`config.mk`:
```
export PLATFORM = asap7
export DESIGN_NAME = trap_sequencer
export DESIGN_NICKNAME = d
export VERILOG_FILES = /design/src/rtl/trap_sequencer.sv
export SDC_FILE = /design/constraint.sdc
export NUM_CORES = 1
export LEC_CHECK = 0
export ABC_AREA = 1
export BUFFER_PORTS_ARGS = -buffer_cell BUFx2_ASAP7_75t_R
export CAP_MARGIN = 20
export CORE_MARGIN = 1.5
export CORE_UTILIZATION = 42
export CORNER = BC
export CTS_CLUSTER_DIAMETER = 40
export DETAILED_ROUTE_END_ITERATION = 8
export PLACE_DENSITY_LB_ADDON = 0.12
export RECOVER_POWER = 25
export REMOVE_ABC_BUFFERS = 1
export SETUP_SLACK_MARGIN = 30.0
export SYNTH_ARGS = -nofsm -noshare
export SYNTH_HDL_FRONTEND = slang
export SYNTH_SLANG_ARGS = --single-unit
export TNS_END_PERCENT = 1
```
`constraint.sdc`:
```
# times in ps, capacitances in fF
create_clock -name CLK -period 305 [get_ports CLK]
set_clock_uncertainty 20 [all_clocks]
set_input_delay 30.5 -clock CLK [delete_from_list [all_inputs] [get_ports CLK]]
set_output_delay 30.5 -clock CLK [all_outputs]
set_load 5 [all_outputs]
```
`src/rtl/trap_sequencer.sv`:
```
// Machine-mode trap entry / MRET sequencer: captures the writeback context on
// acceptance, then emits one CSR write per cycle and finishes with a redirect.
module trap_sequencer (
    input  logic        CLK,
    input  logic        RESET,
    input  logic        WB_V,
    input  logic [63:0] WB_PC,
    input  logic        TRAP_REQ,
    input  logic [63:0] TRAP_CAUSE,
    input  logic [63:0] TRAP_TVAL,
    input  logic        MRET,
    input  logic [63:0] MTVEC,
    input  logic [63:0] MEPC,
    input  logic [63:0] MSTATUS,
    output logic        CSR_WE,
    output logic [11:0] CSR_ADDR,
    output logic [63:0] CSR_WDATA,
    output logic        STALL,
    output logic        FLUSH,
    output logic        PC_REDIRECT,
    output logic [63:0] REDIRECT_PC,
    output logic        BUSY
);

    localparam logic [11:0] ADDR_MSTATUS = 12'h300;
    localparam logic [11:0] ADDR_MEPC    = 12'h341;
    localparam logic [11:0] ADDR_MCAUSE  = 12'h342;
    localparam logic [11:0] ADDR_MTVAL   = 12'h343;

    typedef enum logic [2:0] {IDLE, W_MEPC, W_MCAUSE, W_MTVAL, W_MSTAT, REDIR} state_e;

    state_e      state_q, state_d;
    logic        is_trap_q, is_trap_d;
    logic [63:0] cause_q, cause_d;
    logic [63:0] tval_q, tval_d;
    logic [63:0] mtvec_q, mtvec_d;
    logic [63:0] mepc_q, mepc_d;
    logic [63:0] mstatus_q, mstatus_d;
    logic        csr_we_q, csr_we_d;
    logic [11:0] csr_addr_q, csr_addr_d;
    logic [63:0] csr_wdata_q, csr_wdata_d;
    logic        flush_q, flush_d;
    logic        redir_q, redir_d;
    logic [63:0] redir_pc_q, redir_pc_d;
    logic        busy_q, busy_d;

    function automatic logic [63:0] trap_mstatus(input logic [63:0] s);
        logic [63:0] r;
        r        = s;
        r[7]     = s[3];
        r[3]     = 1'b0;
        r[12:11] = 2'b11;
        return r;
    endfunction

    function automatic logic [63:0] mret_mstatus(input logic [63:0] s);
        logic [63:0] r;
        r        = s;
        r[3]     = s[7];
        r[7]     = 1'b1;
        r[12:11] = 2'b00;
        return r;
    endfunction

    function automatic logic [63:0] trap_target(input logic [63:0] tvec, input logic [63:0] cause);
        logic [63:0] base;
        base = {tvec[63:2], 2'b00};
        if (tvec[1:0] == 2'b01 && cause[63])
            return base + {56'd0, cause[5:0], 2'b00};
        return base;
    endfunction

    // Outputs are computed for the state being entered so they register alongside it.
    always_comb begin
        state_d     = state_q;
        is_trap_d   = is_trap_q;
        cause_d     = cause_q;
        tval_d      = tval_q;
        mtvec_d     = mtvec_q;
        mepc_d      = mepc_q;
        mstatus_d   = mstatus_q;
        csr_we_d    = 1'b0;
        csr_addr_d  = csr_addr_q;
        csr_wdata_d = csr_wdata_q;
        flush_d     = 1'b0;
        redir_d     = 1'b0;
        redir_pc_d  = redir_pc_q;
        busy_d      = 1'b1;
        case (state_q)
            IDLE: begin
                busy_d = 1'b0;
                if (WB_V && (TRAP_REQ || MRET)) begin
                    is_trap_d = TRAP_REQ;
                    cause_d   = TRAP_CAUSE;
                    tval_d    = TRAP_TVAL;
                    mtvec_d   = MTVEC;
                    mepc_d    = MEPC & ~64'd1;
                    mstatus_d = MSTATUS;
                    busy_d    = 1'b1;
                    csr_we_d  = 1'b1;
                    if (TRAP_REQ) begin
                        state_d     = W_MEPC;
                        csr_addr_d  = ADDR_MEPC;
                        csr_wdata_d = WB_PC & ~64'd1;
                    end else begin
                        state_d     = W_MSTAT;
                        csr_addr_d  = ADDR_MSTATUS;
                        csr_wdata_d = mret_mstatus(MSTATUS);
                    end
                end
            end
            W_MEPC: begin
                state_d     = W_MCAUSE;
                csr_we_d    = 1'b1;
                csr_addr_d  = ADDR_MCAUSE;
                csr_wdata_d = cause_q;
            end
            W_MCAUSE: begin
                state_d     = W_MTVAL;
                csr_we_d    = 1'b1;
                csr_addr_d  = ADDR_MTVAL;
                csr_wdata_d = tval_q;
            end
            W_MTVAL: begin
                state_d     = W_MSTAT;
                csr_we_d    = 1'b1;
                csr_addr_d  = ADDR_MSTATUS;
                csr_wdata_d = trap_mstatus(mstatus_q);
            end
            W_MSTAT: begin
                state_d    = REDIR;
                redir_d    = 1'b1;
                flush_d    = 1'b1;
                redir_pc_d = is_trap_q ? trap_target(mtvec_q, cause_q) : mepc_q;
            end
            REDIR: begin
                state_d = IDLE;
                busy_d  = 1'b0;
            end
            default: begin
                state_d = IDLE;
                busy_d  = 1'b0;
            end
        endcase
    end

    always_ff @(posedge CLK) begin
        if (RESET) begin
            state_q     <= IDLE;
            is_trap_q   <= 1'b0;
            cause_q     <= '0;
            tval_q      <= '0;
            mtvec_q     <= '0;
            mepc_q      <= '0;
            mstatus_q   <= '0;
            csr_we_q    <= 1'b0;
            csr_addr_q  <= '0;
            csr_wdata_q <= '0;
            flush_q     <= 1'b0;
            redir_q     <= 1'b0;
            redir_pc_q  <= '0;
            busy_q      <= 1'b0;
        end else begin
            state_q     <= state_d;
            is_trap_q   <= is_trap_d;
            cause_q     <= cause_d;
            tval_q      <= tval_d;
            mtvec_q     <= mtvec_d;
            mepc_q      <= mepc_d;
            mstatus_q   <= mstatus_d;
            csr_we_q    <= csr_we_d;
            csr_addr_q  <= csr_addr_d;
            csr_wdata_q <= csr_wdata_d;
            flush_q     <= flush_d;
            redir_q     <= redir_d;
            redir_pc_q  <= redir_pc_d;
            busy_q      <= busy_d;
        end
    end

    assign CSR_WE      = csr_we_q;
    assign CSR_ADDR    = csr_addr_q;
    assign CSR_WDATA   = csr_wdata_q;
    assign STALL       = busy_q;
    assign BUSY        = busy_q;
    assign FLUSH       = flush_q;
    assign PC_REDIRECT = redir_q;
    assign REDIRECT_PC = redir_pc_q;

endmodule

```
==> impl_metrics.json, run 1 <==
{
  "synth_top_cells_by_count": "OA21x2_ASAP7_75t_R (521), DFFHQNx1_ASAP7_75t_R (454), INVx1_ASAP7_75t_R (388), AO21x1_ASAP7_75t_R (227), BUFx2_ASAP7_75t_R (208)",
  "cell_count_of_the_worst_reg_to_reg_path": 6,
  "synth_sequential_area_ratio": 0.388,
  "vdd_ir_drop_max_v": 0.00820,
  "power_density_nw_per_um2": 16200,
  "clock_tree.htree_level_count": 1,
  "endpoint": "mtvec_q[39]$_SDFFE_PP0P_",
  "drtPass1Iterations": 4,
  "hold_slack_ps": -25.6,
  "wire_per_inst_um": 2.40,
  "sink_count_of_the_clock_tree": 454,
  "startpoint_to_endpoint_class_of_the_critical_path": "reg2reg",
  "die-width_um": 31.5,
  "netSwitchingFraction": 0.318,
  "num_vias": 33900,
  "drt_wl_total_um": 11800,
  "pin_count_of_the_biggest_net_entering_global_routing": 131,
  "summed_negative_setup_slack_over_all_endpoints_ps": 0,
  "clock-root-buffer": "BUFx8_ASAP7_75t_R",
  "switchingPower_mw": 2.57,
  "post-layout-total-power_mw": 8.09,
  "final_critical_path_setup_slack_ps": 5.59,
  "diodes": 0,
  "worst-path-buf-inv": 2,
  "final_hold_violation_count": 134,
  "max_stage_delay_ps": 66,
  "timing.critical_path.cells": "AND3x1 > AND2x4 > BUFx6f > OA21x2 > OA21x2 > BUFx2",
  "tritoncts": "done",
  "worstSkewPairLatency_ps": 77,
  "setup.worst_path.start_class": "flop",
  "finalSetupViolCount": 0,
  "nets": 5022,
  "drc_errors_left": 0,
  "critPathArrivalTime_ps": 342,
  "slew_headroom": 0.356,
  "grt.m4_usage": 0.0398,
  "crit_path_frequent_cell": "OA21x2_ASAP7_75t_R",
  "mean_syn_cell_area_um2": 0.125,
  "comb_power_share": 0.375,
  "critical-path-top-delay-family": "flip-flops",
  "r2r-end": "mtvec_q[39]$_SDFFE_PP0P_",
  "min_path_type": "in2reg",
  "placement.setup.worst_slack_ps": 17.7,
  "path_depth": 6,
  "final_max_slew_viol_count": 0,
  "via_per_inst": 6.90,
  "finalCoreUtilization": 0.620,
  "leakage_nw": 308,
  "clkSlewWorstSetupHoldPaths_ps": 16,
  "critical_path.endpoint_type": "flop",
  "wire_length_of_the_first_global_routing_pass_um": 15600,
  "power.internal_mw": 5.51,
  "synth_to_final_area_change_pct": 46.9,
  "rsz0062_at_grt": "yes",
  "grt_util_all_layers": 0.122,
  "fraction_of_registers_with_async_set_or_reset_after_synthesis": 0,
  "timing.critical_path.fanout_max": 70,
  "detail_route.iter0.violations": 637,
  "syn_inst": 2717,
  "synthDominantCellAreaShare": 0.388,
  "numPortBuffers": 521,
  "ctsLongestPathBuffers": 3,
  "regToRegSetupSlack_ps": 6,
  "timing.critical_path.required_ps": 348,
  "antenna_left": 0,
  "final_layout_size_suffix_gt1_frac": 0.628,
  "failed_checks": "hold timing",
  "grt_remaining_overflow": 0,
  "synthMostInstantiatedCell": "OA21x2_ASAP7_75t_R",
  "floorplan.initialDensity": 0.422,
  "ys_warn_count": 1,
  "worst_pin_slew_ps": 206,
  "groute.layer.m3.usage": 0.251,
  "post_synth_main_area_contributors": "DFFHQNx1_ASAP7_75t_R (39%), OA21x2_ASAP7_75t_R (16%), AO21x1_ASAP7_75t_R (5.8%), INVx1_ASAP7_75t_R (5.0%), AOI21x1_ASAP7_75t_R (4.9%)",
  "floorplan.rows": 105,
  "timing.fmax_mhz": 3340,
  "cts-buffers-inserted": 26,
  "dp.final_hpwl_um": 7230,
  "yosys.cell_types.count": 46,
  "synth_largest_area_cell": "DFFHQNx1_ASAP7_75t_R",
  "fp.coreArea_um2": 807,
  "place_congestion": 0.579,
  "share_seq_of_total_power": 0.377,
  "dieArea_um2": 991,
  "critical_path.reg2reg.startpoint": "state_q[2]$_SDFFE_PP0P_",
  "synthesis_stage_register_bit_count": 454,
  "layout_min_cycle_time_ps": 299,
  "max_cap_viol_count": 0,
  "clk_network_pwr_share": 0.248,
  "syn_area_um2": 341,
  "die_height_um": 31.5,
  "ioPinCount": 534,
  "status": "finished, violations left",
  "use_m2": 0.272,
  "vias_in_the_first_global_route": 27800,
  "timing.critical_path.slowest_stage_cell": "DFFHQNx1_ASAP7_75t_R",
  "top_usage_layer": "M2",
  "timing.hold.worst_path_depth": 4,
  "worst_setup_sp": "state_q[2]$_SDFFE_PP0P_",
  "dominantRegCellSynth": "DFFHQNx1_ASAP7_75t_R",
  "min_period_over_period": 0.982
}
==> flip-flops by register name, indices dropped and copies added, names as in the netlist, 3 cells and up <==
name	flops
mstatus_q	61
mtvec_q	64
REDIRECT_PC	63
state_q	3
cause_q	64
CSR_WDATA	64
CSR_ADDR	4
mepc_q	63
tval_q	64
==> worst min-delay path by stage <==
stage / slack, ps / end / startpoint
finish: -26 / mtvec_q[18]$_SDFFE_PP0P_ / MTVEC[18]
detailed placement: 16 / mepc_q[44]$_SDFFE_PP0P_ / mepc_q[44]$_SDFFE_PP0P_
floorplan: 5 / REDIRECT_PC[10]$_SDFFE_PP0P_ / RESET
CTS: -52 / cause_q[10]$_SDFFE_PP0P_ / TRAP_CAUSE[10]
global placement: 15 / mepc_q[45]$_SDFFE_PP0P_ / mepc_q[45]$_SDFFE_PP0P_
global route: -28 / mtvec_q[18]$_SDFFE_PP0P_ / MTVEC[18]
==> tightest hold or removal path, cell delays in order <==
cell and delay, ps:
BUFx2_ASAP7_75t_R 11, BUFx2_ASAP7_75t_R 12, BUFx2_ASAP7_75t_R 12, OA21x2_ASAP7_75t_R 16
==> layer usage <==
metal	wire, um	vias to the layer above
M1	-	12900
M2	4020	18100
M3	5860	2417
M4	1420	406
M5	480	10
M6	1	0
M7	0	-
==> layout make-up <==
type,count,area [um2]
Fill cell,4048,306
Multi-Input combinational cell,1648,174
Timing Repair Buffer,2103,156
Sequential cell,454,132
Inverter,391,17.3
Clock buffer,46,12.5
Tap cell,263,7.67
Tie cell,8,0.350
Clock inverter,2,0.146
==> layout by cell type, fill, tap and decap left out, drive strengths merged, types with 2 or more instances in the layout <==
master / instances
NAND3: 24
NOR2: 79
XNOR2: 2
TIELO: 8
NAND2: 144
AND4: 8
BUF: 2149
AO32: 22
OA211: 91
AO221: 26
AOI22: 13
OAI21: 92
OA22: 11
NOR3: 9
OA21: 521
AND3: 62
AO21: 227
AOI21: 144
DFFHQN: 454
XOR2: 36
INV: 393
MAJ: 2
AOI221: 23
OR4: 10
AO22: 4
AND2: 93
==> repair_timing <==
| item | 4_1_cts | 5_1_grt |
|---|---|---|
| hold buffers | 682 | 820 |
| hold endpoints to repair | 434 | 429 |
| pin swaps | 4 | 7 |
| endpoints found under the setup margin | 16 | 51 |
| gates resized for setup | 2 | 5 |
| setup buffers | 4 | 12 |
==> stage by stage <==
step | cells | hold slack (ps) | area, um2
3_5_place_dp | 3349 | 15.5 | 377
6_report | 4915 | -25.6 | 501
5_1_grt | 4915 | -28.4 | 501
4_1_cts | 4083 | -52.1 | 440
2_1_floorplan | 2501 | 5.23 | 324
3_3_place_gp | 3349 | 15.1 | 377
==> cell families (layout without fill, tap and decap cells) <==
kind of cell | after synthesis | after routing | share of synthesized area
buffers and inverters | 614 | 2542 | 0.101
xor gates and xnor gates | 38 | 38 | 0.0181
AOI/OAI and AO/OA | 1176 | 1176 | 0.371
other | 1 | 8 | 0.000128
adders and majority gates | 3 | 3 | 0.00137
DFF | 454 | 454 | 0.388
and+or+nand+nor | 431 | 431 | 0.120
==> power by group through the flow <==
stage               combinational, mW  sequential, mW  clock, mW
floorplan                        2.28            3.05          0
global placement                 2.38            3.12          0
detailed placement               2.40            3.12          0
CTS                              2.69            3.05       2.02
global route                     3.14            3.06       2.07
finish                           3.03            3.05       2.01
Note: power is estimated with default switching activity, not from simulation.
==> run 2, diff against run 1 <==
PLACE_DENSITY_LB_ADDON = not set   (was 0.12)
clock period = 370 ps   (was 305 ps; I/O delays follow)
==> impl_metrics.json, run 2 (synthesis results as in run 1) <==
{
  "via_per_inst": 6.96,
  "min_period_over_period": 0.899,
  "numPortBuffers": 521,
  "multi_input_area_um2": 174,
  "tritoncts": "done",
  "finalSetupViolCount": 0,
  "timing.fmax_mhz": 3010,
  "worst-path-buf-inv": 3,
  "finalCoreUtilization": 0.617,
  "cell_count_of_the_worst_reg_to_reg_path": 7,
  "cts-buffers-inserted": 26,
  "power_density_nw_per_um2": 13200,
  "layout_min_cycle_time_ps": 333,
  "summed_negative_setup_slack_over_all_endpoints_ps": 0,
  "critical_path.endpoint_type": "flop",
  "wire_per_inst_um": 2.41,
  "drt_wl_total_um": 11800,
  "clock_tree.htree_level_count": 1,
  "antenna_left": 0,
  "vdd_ir_drop_max_v": 0.00633,
  "final_layout_size_suffix_gt1_frac": 0.625,
  "drtPass1Iterations": 5,
  "min_path_type": "in2reg",
  "crit_path_frequent_cell": "OA21x2_ASAP7_75t_R",
  "floorplan.initialDensity": 0.422,
  "critPathArrivalTime_ps": 376,
  "clock-root-buffer": "BUFx8_ASAP7_75t_R",
  "num_vias": 34000,
  "post-layout-total-power_mw": 6.59,
  "timing.critical_path.slowest_stage_cell": "DFFHQNx1_ASAP7_75t_R",
  "rsz0062_at_grt": "no",
  "final_hold_violation_count": 72,
  "dieArea_um2": 991,
  "fp.coreArea_um2": 807,
  "top_usage_layer": "M2",
  "worstSkewPairLatency_ps": 78,
  "seq_area_um2": 132,
  "status": "finished, violations left",
  "drc_errors_left": 0,
  "use_m2": 0.282,
  "timing.critical_path.fanout_max": 85,
  "placement.setup.worst_slack_ps": 81.6,
  "die-width_um": 31.5,
  "failed_checks": "hold timing",
  "setup.worst_path.start_class": "flop",
  "dp.final_hpwl_um": 7230,
  "startpoint_to_endpoint_class_of_the_critical_path": "reg2reg",
  "grt_util_all_layers": 0.122,
  "hold_slack_ps": -10.7,
  "place.detailed.instances": 3344,
  "timing.critical_path.required_ps": 413,
  "timing.hold.worst_path_depth": 5,
  "sink_count_of_the_clock_tree": 454,
  "pin_count_of_the_biggest_net_entering_global_routing": 120,
  "leading_cell_type_in_the_layout_fill_and_taps_excluded": "BUFx2_ASAP7_75t_R",
  "max_stage_delay_ps": 66,
  "clkSlewWorstSetupHoldPaths_ps": 20,
  "final_critical_path_setup_slack_ps": 37.3,
  "worst_pin_slew_ps": 195,
  "final_max_slew_viol_count": 0,
  "place_congestion": 0.597,
  "groute.layer.m3.usage": 0.245,
  "wire_length_of_the_first_global_routing_pass_um": 15600,
  "path_depth": 7,
  "synth_to_final_area_change_pct": 46.1,
  "timing.critical_path.cells": "AND3x1 > AND2x2 > BUFx6f > BUFx16f > OA21x2 > OA21x2 > BUFx2",
  "slew_headroom": 0.390,
  "cts_post_setup_buffers_inserted": 0,
  "grt.m4_usage": 0.0393,
  "filler_cell_count": 3913,
  "leakage_nw": 304,
  "detail_route.iter0.violations": 691,
  "ioPinCount": 534,
  "critical-path-top-delay-family": "flip-flops",
  "grt_remaining_overflow": 0,
  "max_cap_viol_count": 0,
  "ctsLongestPathBuffers": 3,
  "floorplan.rows": 105,
  "mostFrequentLayoutCells": "BUFx2_ASAP7_75t_R (2019), OA21x2_ASAP7_75t_R (521), DFFHQNx1_ASAP7_75t_R (454), INVx1_ASAP7_75t_R (383), AO21x1_ASAP7_75t_R (227)",
  "nets": 4995,
  "vias_in_the_first_global_route": 27500,
  "post_layout_nonfiller_instances": 4887,
  "die_height_um": 31.5,
  "diodes": 0
}
-- run 2: changes by cell type in the layout (fill, tap and decap cells not counted), moves of 2 or more --
cell / change
BUFx12_ASAP7_75t_R: -3
BUFx2_ASAP7_75t_R: -10
BUFx24_ASAP7_75t_R: -3
BUFx3_ASAP7_75t_R: -16
BUFx6f_ASAP7_75t_R: -3
DFFHQNx1_ASAP7_75t_R: +4
DFFHQNx2_ASAP7_75t_R: -4
INVx3_ASAP7_75t_R: +2
-- run 2: timing repair --
item                                    4_1_cts  5_1_grt
endpoints found under the setup margin        0        0
gates resized for setup                       0        0
hold buffers                                680      815
endpoints found under the hold margin       405      386
-- run 2: final cells by class --
| type | count | area share |
|---|---|---|
| tap | 263 | 0.0154 |
| inverter | 391 | 0.0347 |
| clock buffer | 38 | 0.0209 |
| tie | 8 | 0.000703 |
| timing repair buffer | 2076 | 0.309 |
| multi-input combinational | 1648 | 0.349 |
| sequential | 454 | 0.266 |
| clock inverter | 9 | 0.00407 |
-- run 2: worst paths after layout --
check	startpoint	end	slack, ps
hold / removal	MTVEC[38]	mtvec_q[38]$_SDFFE_PP0P_	-11
setup / recovery	state_q[0]$_SDFFE_PP0P_	mepc_q[38]$_SDFFE_PP0P_	37
hold reg to reg	CSR_WDATA[40]$_SDFFE_PP0P_	CSR_WDATA[40]$_SDFFE_PP0P_	24
setup reg to reg	state_q[0]$_SDFFE_PP0P_	mepc_q[38]$_SDFFE_PP0P_	37
-- run 2: layer usage --
metal	up-vias	wire, um
M1	12900	-
M2	18100	4030
M3	2619	5760
M4	390	1520
M5	8	464
M6	0	8
M7	-	0
-- run 2: worst min-delay path, cell delays in order --
cell	delay (ps)
BUFx2_ASAP7_75t_R	10
BUFx2_ASAP7_75t_R	12
BUFx2_ASAP7_75t_R	13
OA21x2_ASAP7_75t_R	16
BUFx2_ASAP7_75t_R	12
-- run 2: where the power goes --
group	internal [mW]	leakage (nW)	switching, mW
Clock	0.828	11.4	0.748
Sequential	2.33	73.5	0.180
Combinational	1.25	219	1.25
-- run 2: stage by stage --
| step | hold WS, ps | instance area, um2 |
|---|---|---|
| 6_report | -10.7 | 498 |
| 4_1_cts | -48.0 | 438 |
| 3_3_place_gp | 15.1 | 376 |
| 5_1_grt | -12.4 | 498 |
| 3_5_place_dp | 15.4 | 376 |
| 2_1_floorplan | 11.7 | 324 |
==> run 3, diff against run 2 <==
--- a/config.mk
+++ b/config.mk
@@ -18,2 +18,3 @@
 export SETUP_SLACK_MARGIN = 30.0
+export SLEW_MARGIN = 10
 export SYNTH_ARGS = -nofsm -noshare
--- a/constraint.sdc
+++ b/constraint.sdc
@@ -5,2 +5,2 @@
 set_output_delay 37 -clock CLK [all_outputs]
-set_load 5 [all_outputs]
+set_load 0.5 [all_outputs]
==> impl_metrics.json, run 3 (synthesis results as in run 1) <==
{
  "share_seq_of_total_power": 0.391,
  "die_height_um": 31.5,
  "summed_negative_setup_slack_over_all_endpoints_ps": 0,
  "drt_wl_total_um": 11800,
  "antenna_left": 0,
  "timing.critical_path.fanout_max": 82,
  "finalSetupViolCount": 0,
  "failed_checks": "hold timing",
  "final_layout_size_suffix_gt1_frac": 0.625,
  "final_critical_path_setup_slack_ps": 12.2,
  "startpoint_to_endpoint_class_of_the_critical_path": "reg2reg",
  "drc_errors_left": 0,
  "diodes": 0,
  "power.internal_mw": 4.41,
  "grt_util_all_layers": 0.122,
  "rsz0062_at_grt": "no",
  "nets": 4995,
  "critPathArrivalTime_ps": 400,
  "floorplan.rows": 105,
  "leading_cell_type_in_the_layout_fill_and_taps_excluded": "BUFx2_ASAP7_75t_R",
  "sink_count_of_the_clock_tree": 454,
  "cts-buffers-inserted": 26,
  "synth_to_final_area_change_pct": 46.1,
  "status": "finished, violations left",
  "power_density_nw_per_um2": 12900,
  "timing.fmax_mhz": 2790,
  "layout_min_cycle_time_ps": 358,
  "place_congestion": 0.597,
  "max_cap_viol_count": 0,
  "crit_path_frequent_cell": "OA21x2_ASAP7_75t_R",
  "num_vias": 34100,
  "timing.critical_path.cells": "AND3x1 > AND2x2 > BUFx6f > BUFx16f > OA21x2 > OA21x2 > BUFx2",
  "dieArea_um2": 991,
  "switchingPower_mw": 2.02,
  "mostFrequentLayoutCells": "BUFx2_ASAP7_75t_R (2019), OA21x2_ASAP7_75t_R (521), DFFHQNx1_ASAP7_75t_R (454), INVx1_ASAP7_75t_R (383), AO21x1_ASAP7_75t_R (227)",
  "clkSlewWorstSetupHoldPaths_ps": 20,
  "min_period_over_period": 0.967,
  "timing.critical_path.slowest_stage_cell": "DFFHQNx1_ASAP7_75t_R",
  "max_stage_delay_ps": 68,
  "worstSkewPairLatency_ps": 78,
  "dp.final_hpwl_um": 7230,
  "leakage_nw": 304,
  "drtPass1Iterations": 4,
  "min_path_type": "in2reg",
  "ioPinCount": 534,
  "dpl-instance-area_um2": 376,
  "clk_network_pwr_share": 0.245,
  "numPortBuffers": 521,
  "floorplan.initialDensity": 0.422,
  "placement.setup.worst_slack_ps": 81.6,
  "ctsLongestPathBuffers": 3,
  "setup.worst_path.start_class": "flop",
  "final_hold_violation_count": 76,
  "clock_tree.htree_level_count": 1,
  "worst_pin_slew_ps": 231,
  "slew_headroom": 0.278,
  "final_max_slew_viol_count": 0,
  "grt_remaining_overflow": 0,
  "critical_path.endpoint_type": "flop",
  "via_per_inst": 6.98,
  "comb_power_share": 0.364,
  "timing.critical_path.required_ps": 413,
  "wire_per_inst_um": 2.41,
  "tritoncts": "done",
  "fp.coreArea_um2": 807,
  "vdd_ir_drop_max_v": 0.00633,
  "die-width_um": 31.5,
  "detail_route.iter0.violations": 684,
  "vias_in_the_first_global_route": 27500,
  "hold_slack_ps": -10.5,
  "clock-root-buffer": "BUFx8_ASAP7_75t_R",
  "pin_count_of_the_biggest_net_entering_global_routing": 120,
  "wire_length_of_the_first_global_routing_pass_um": 15600,
  "finish.instance_area_um2": 498,
  "netSwitchingFraction": 0.314
}
==> run 3: per-layer routing <==
layer / GRT usage / vias up / wire (um)
M1: - / 12900 / -
M2: 0.282 / 18200 / 4000
M3: 0.245 / 2662 / 5750
M4: 0.0393 / 403 / 1550
M5: 0.0257 / 6 / 467
M6: 0.000310 / 0 / 5
M7: 0 / - / 0
==> run 3: worst max-delay path: cells and delay by family (launching register included) <==
family	cells	cell delay, ps
flip-flops	1	68
buffers and inverters	3	62
AO/OA/AOI/OAI	2	55
AND/OR/NAND/NOR	2	53
==> run 3: repair_timing <==
action                    4_1_cts  5_1_grt
hold buffers                  680      815
gates resized for setup         0        0
setup buffers                   0        0
hold endpoints to repair      405      386
==> run 3: worst paths after layout <==
check                                                start                    endpoint  slack, ps  depth (start not counted)
worst max-delay path               state_q[0]$_SDFFE_PP0P_     mepc_q[38]$_SDFFE_PP0P_         12                          7
worst min-delay path                             MTVEC[38]    mtvec_q[38]$_SDFFE_PP0P_        -11                          5
worst max register to register     state_q[0]$_SDFFE_PP0P_     mepc_q[38]$_SDFFE_PP0P_         12                          7
worst min register to register  CSR_WDATA[37]$_SDFFE_PP0P_  CSR_WDATA[37]$_SDFFE_PP0P_         23                          1
==> run 3: per-stage QoR <==
| step | util | std cells | total power, mW | hold WS [ps] |
|---|---|---|---|---|
| after detailed placement | 0.466 | 3344 | 4.38 | 15.4 |
| after floorplan | - | 2501 | 4.37 | 11.7 |
| after global placement | 0.466 | 3343 | 4.37 | 15.1 |
| after CTS | 0.543 | 4071 | 6.15 | -48.0 |
| final | 0.617 | 4887 | 6.43 | -10.5 |
| after global routing | 0.617 | 4887 | 6.57 | -12.4 |
==> run 3: area by class of cell <==
class                           instances  area, um2
Inverter                              391       17.3
Fill cell                            3913        309
Tap cell                              263       7.67
Timing Repair Buffer                 2076        154
Multi-Input combinational cell       1648        174
Clock inverter                          9       2.03
Clock buffer                           38       10.4
Tie cell                                8      0.350
Sequential cell                       454        132
==> run 3: power by group through the flow <==
stage | Combinational [mW] | Clock, mW | Sequential (mW)
2_1_floorplan | 1.82 | 0 | 2.55
3_3_place_gp | 1.80 | 0 | 2.57
3_5_place_dp | 1.81 | 0 | 2.57
4_1_cts | 2.06 | 1.58 | 2.51
5_1_grt | 2.42 | 1.62 | 2.53
6_report | 2.34 | 1.57 | 2.51
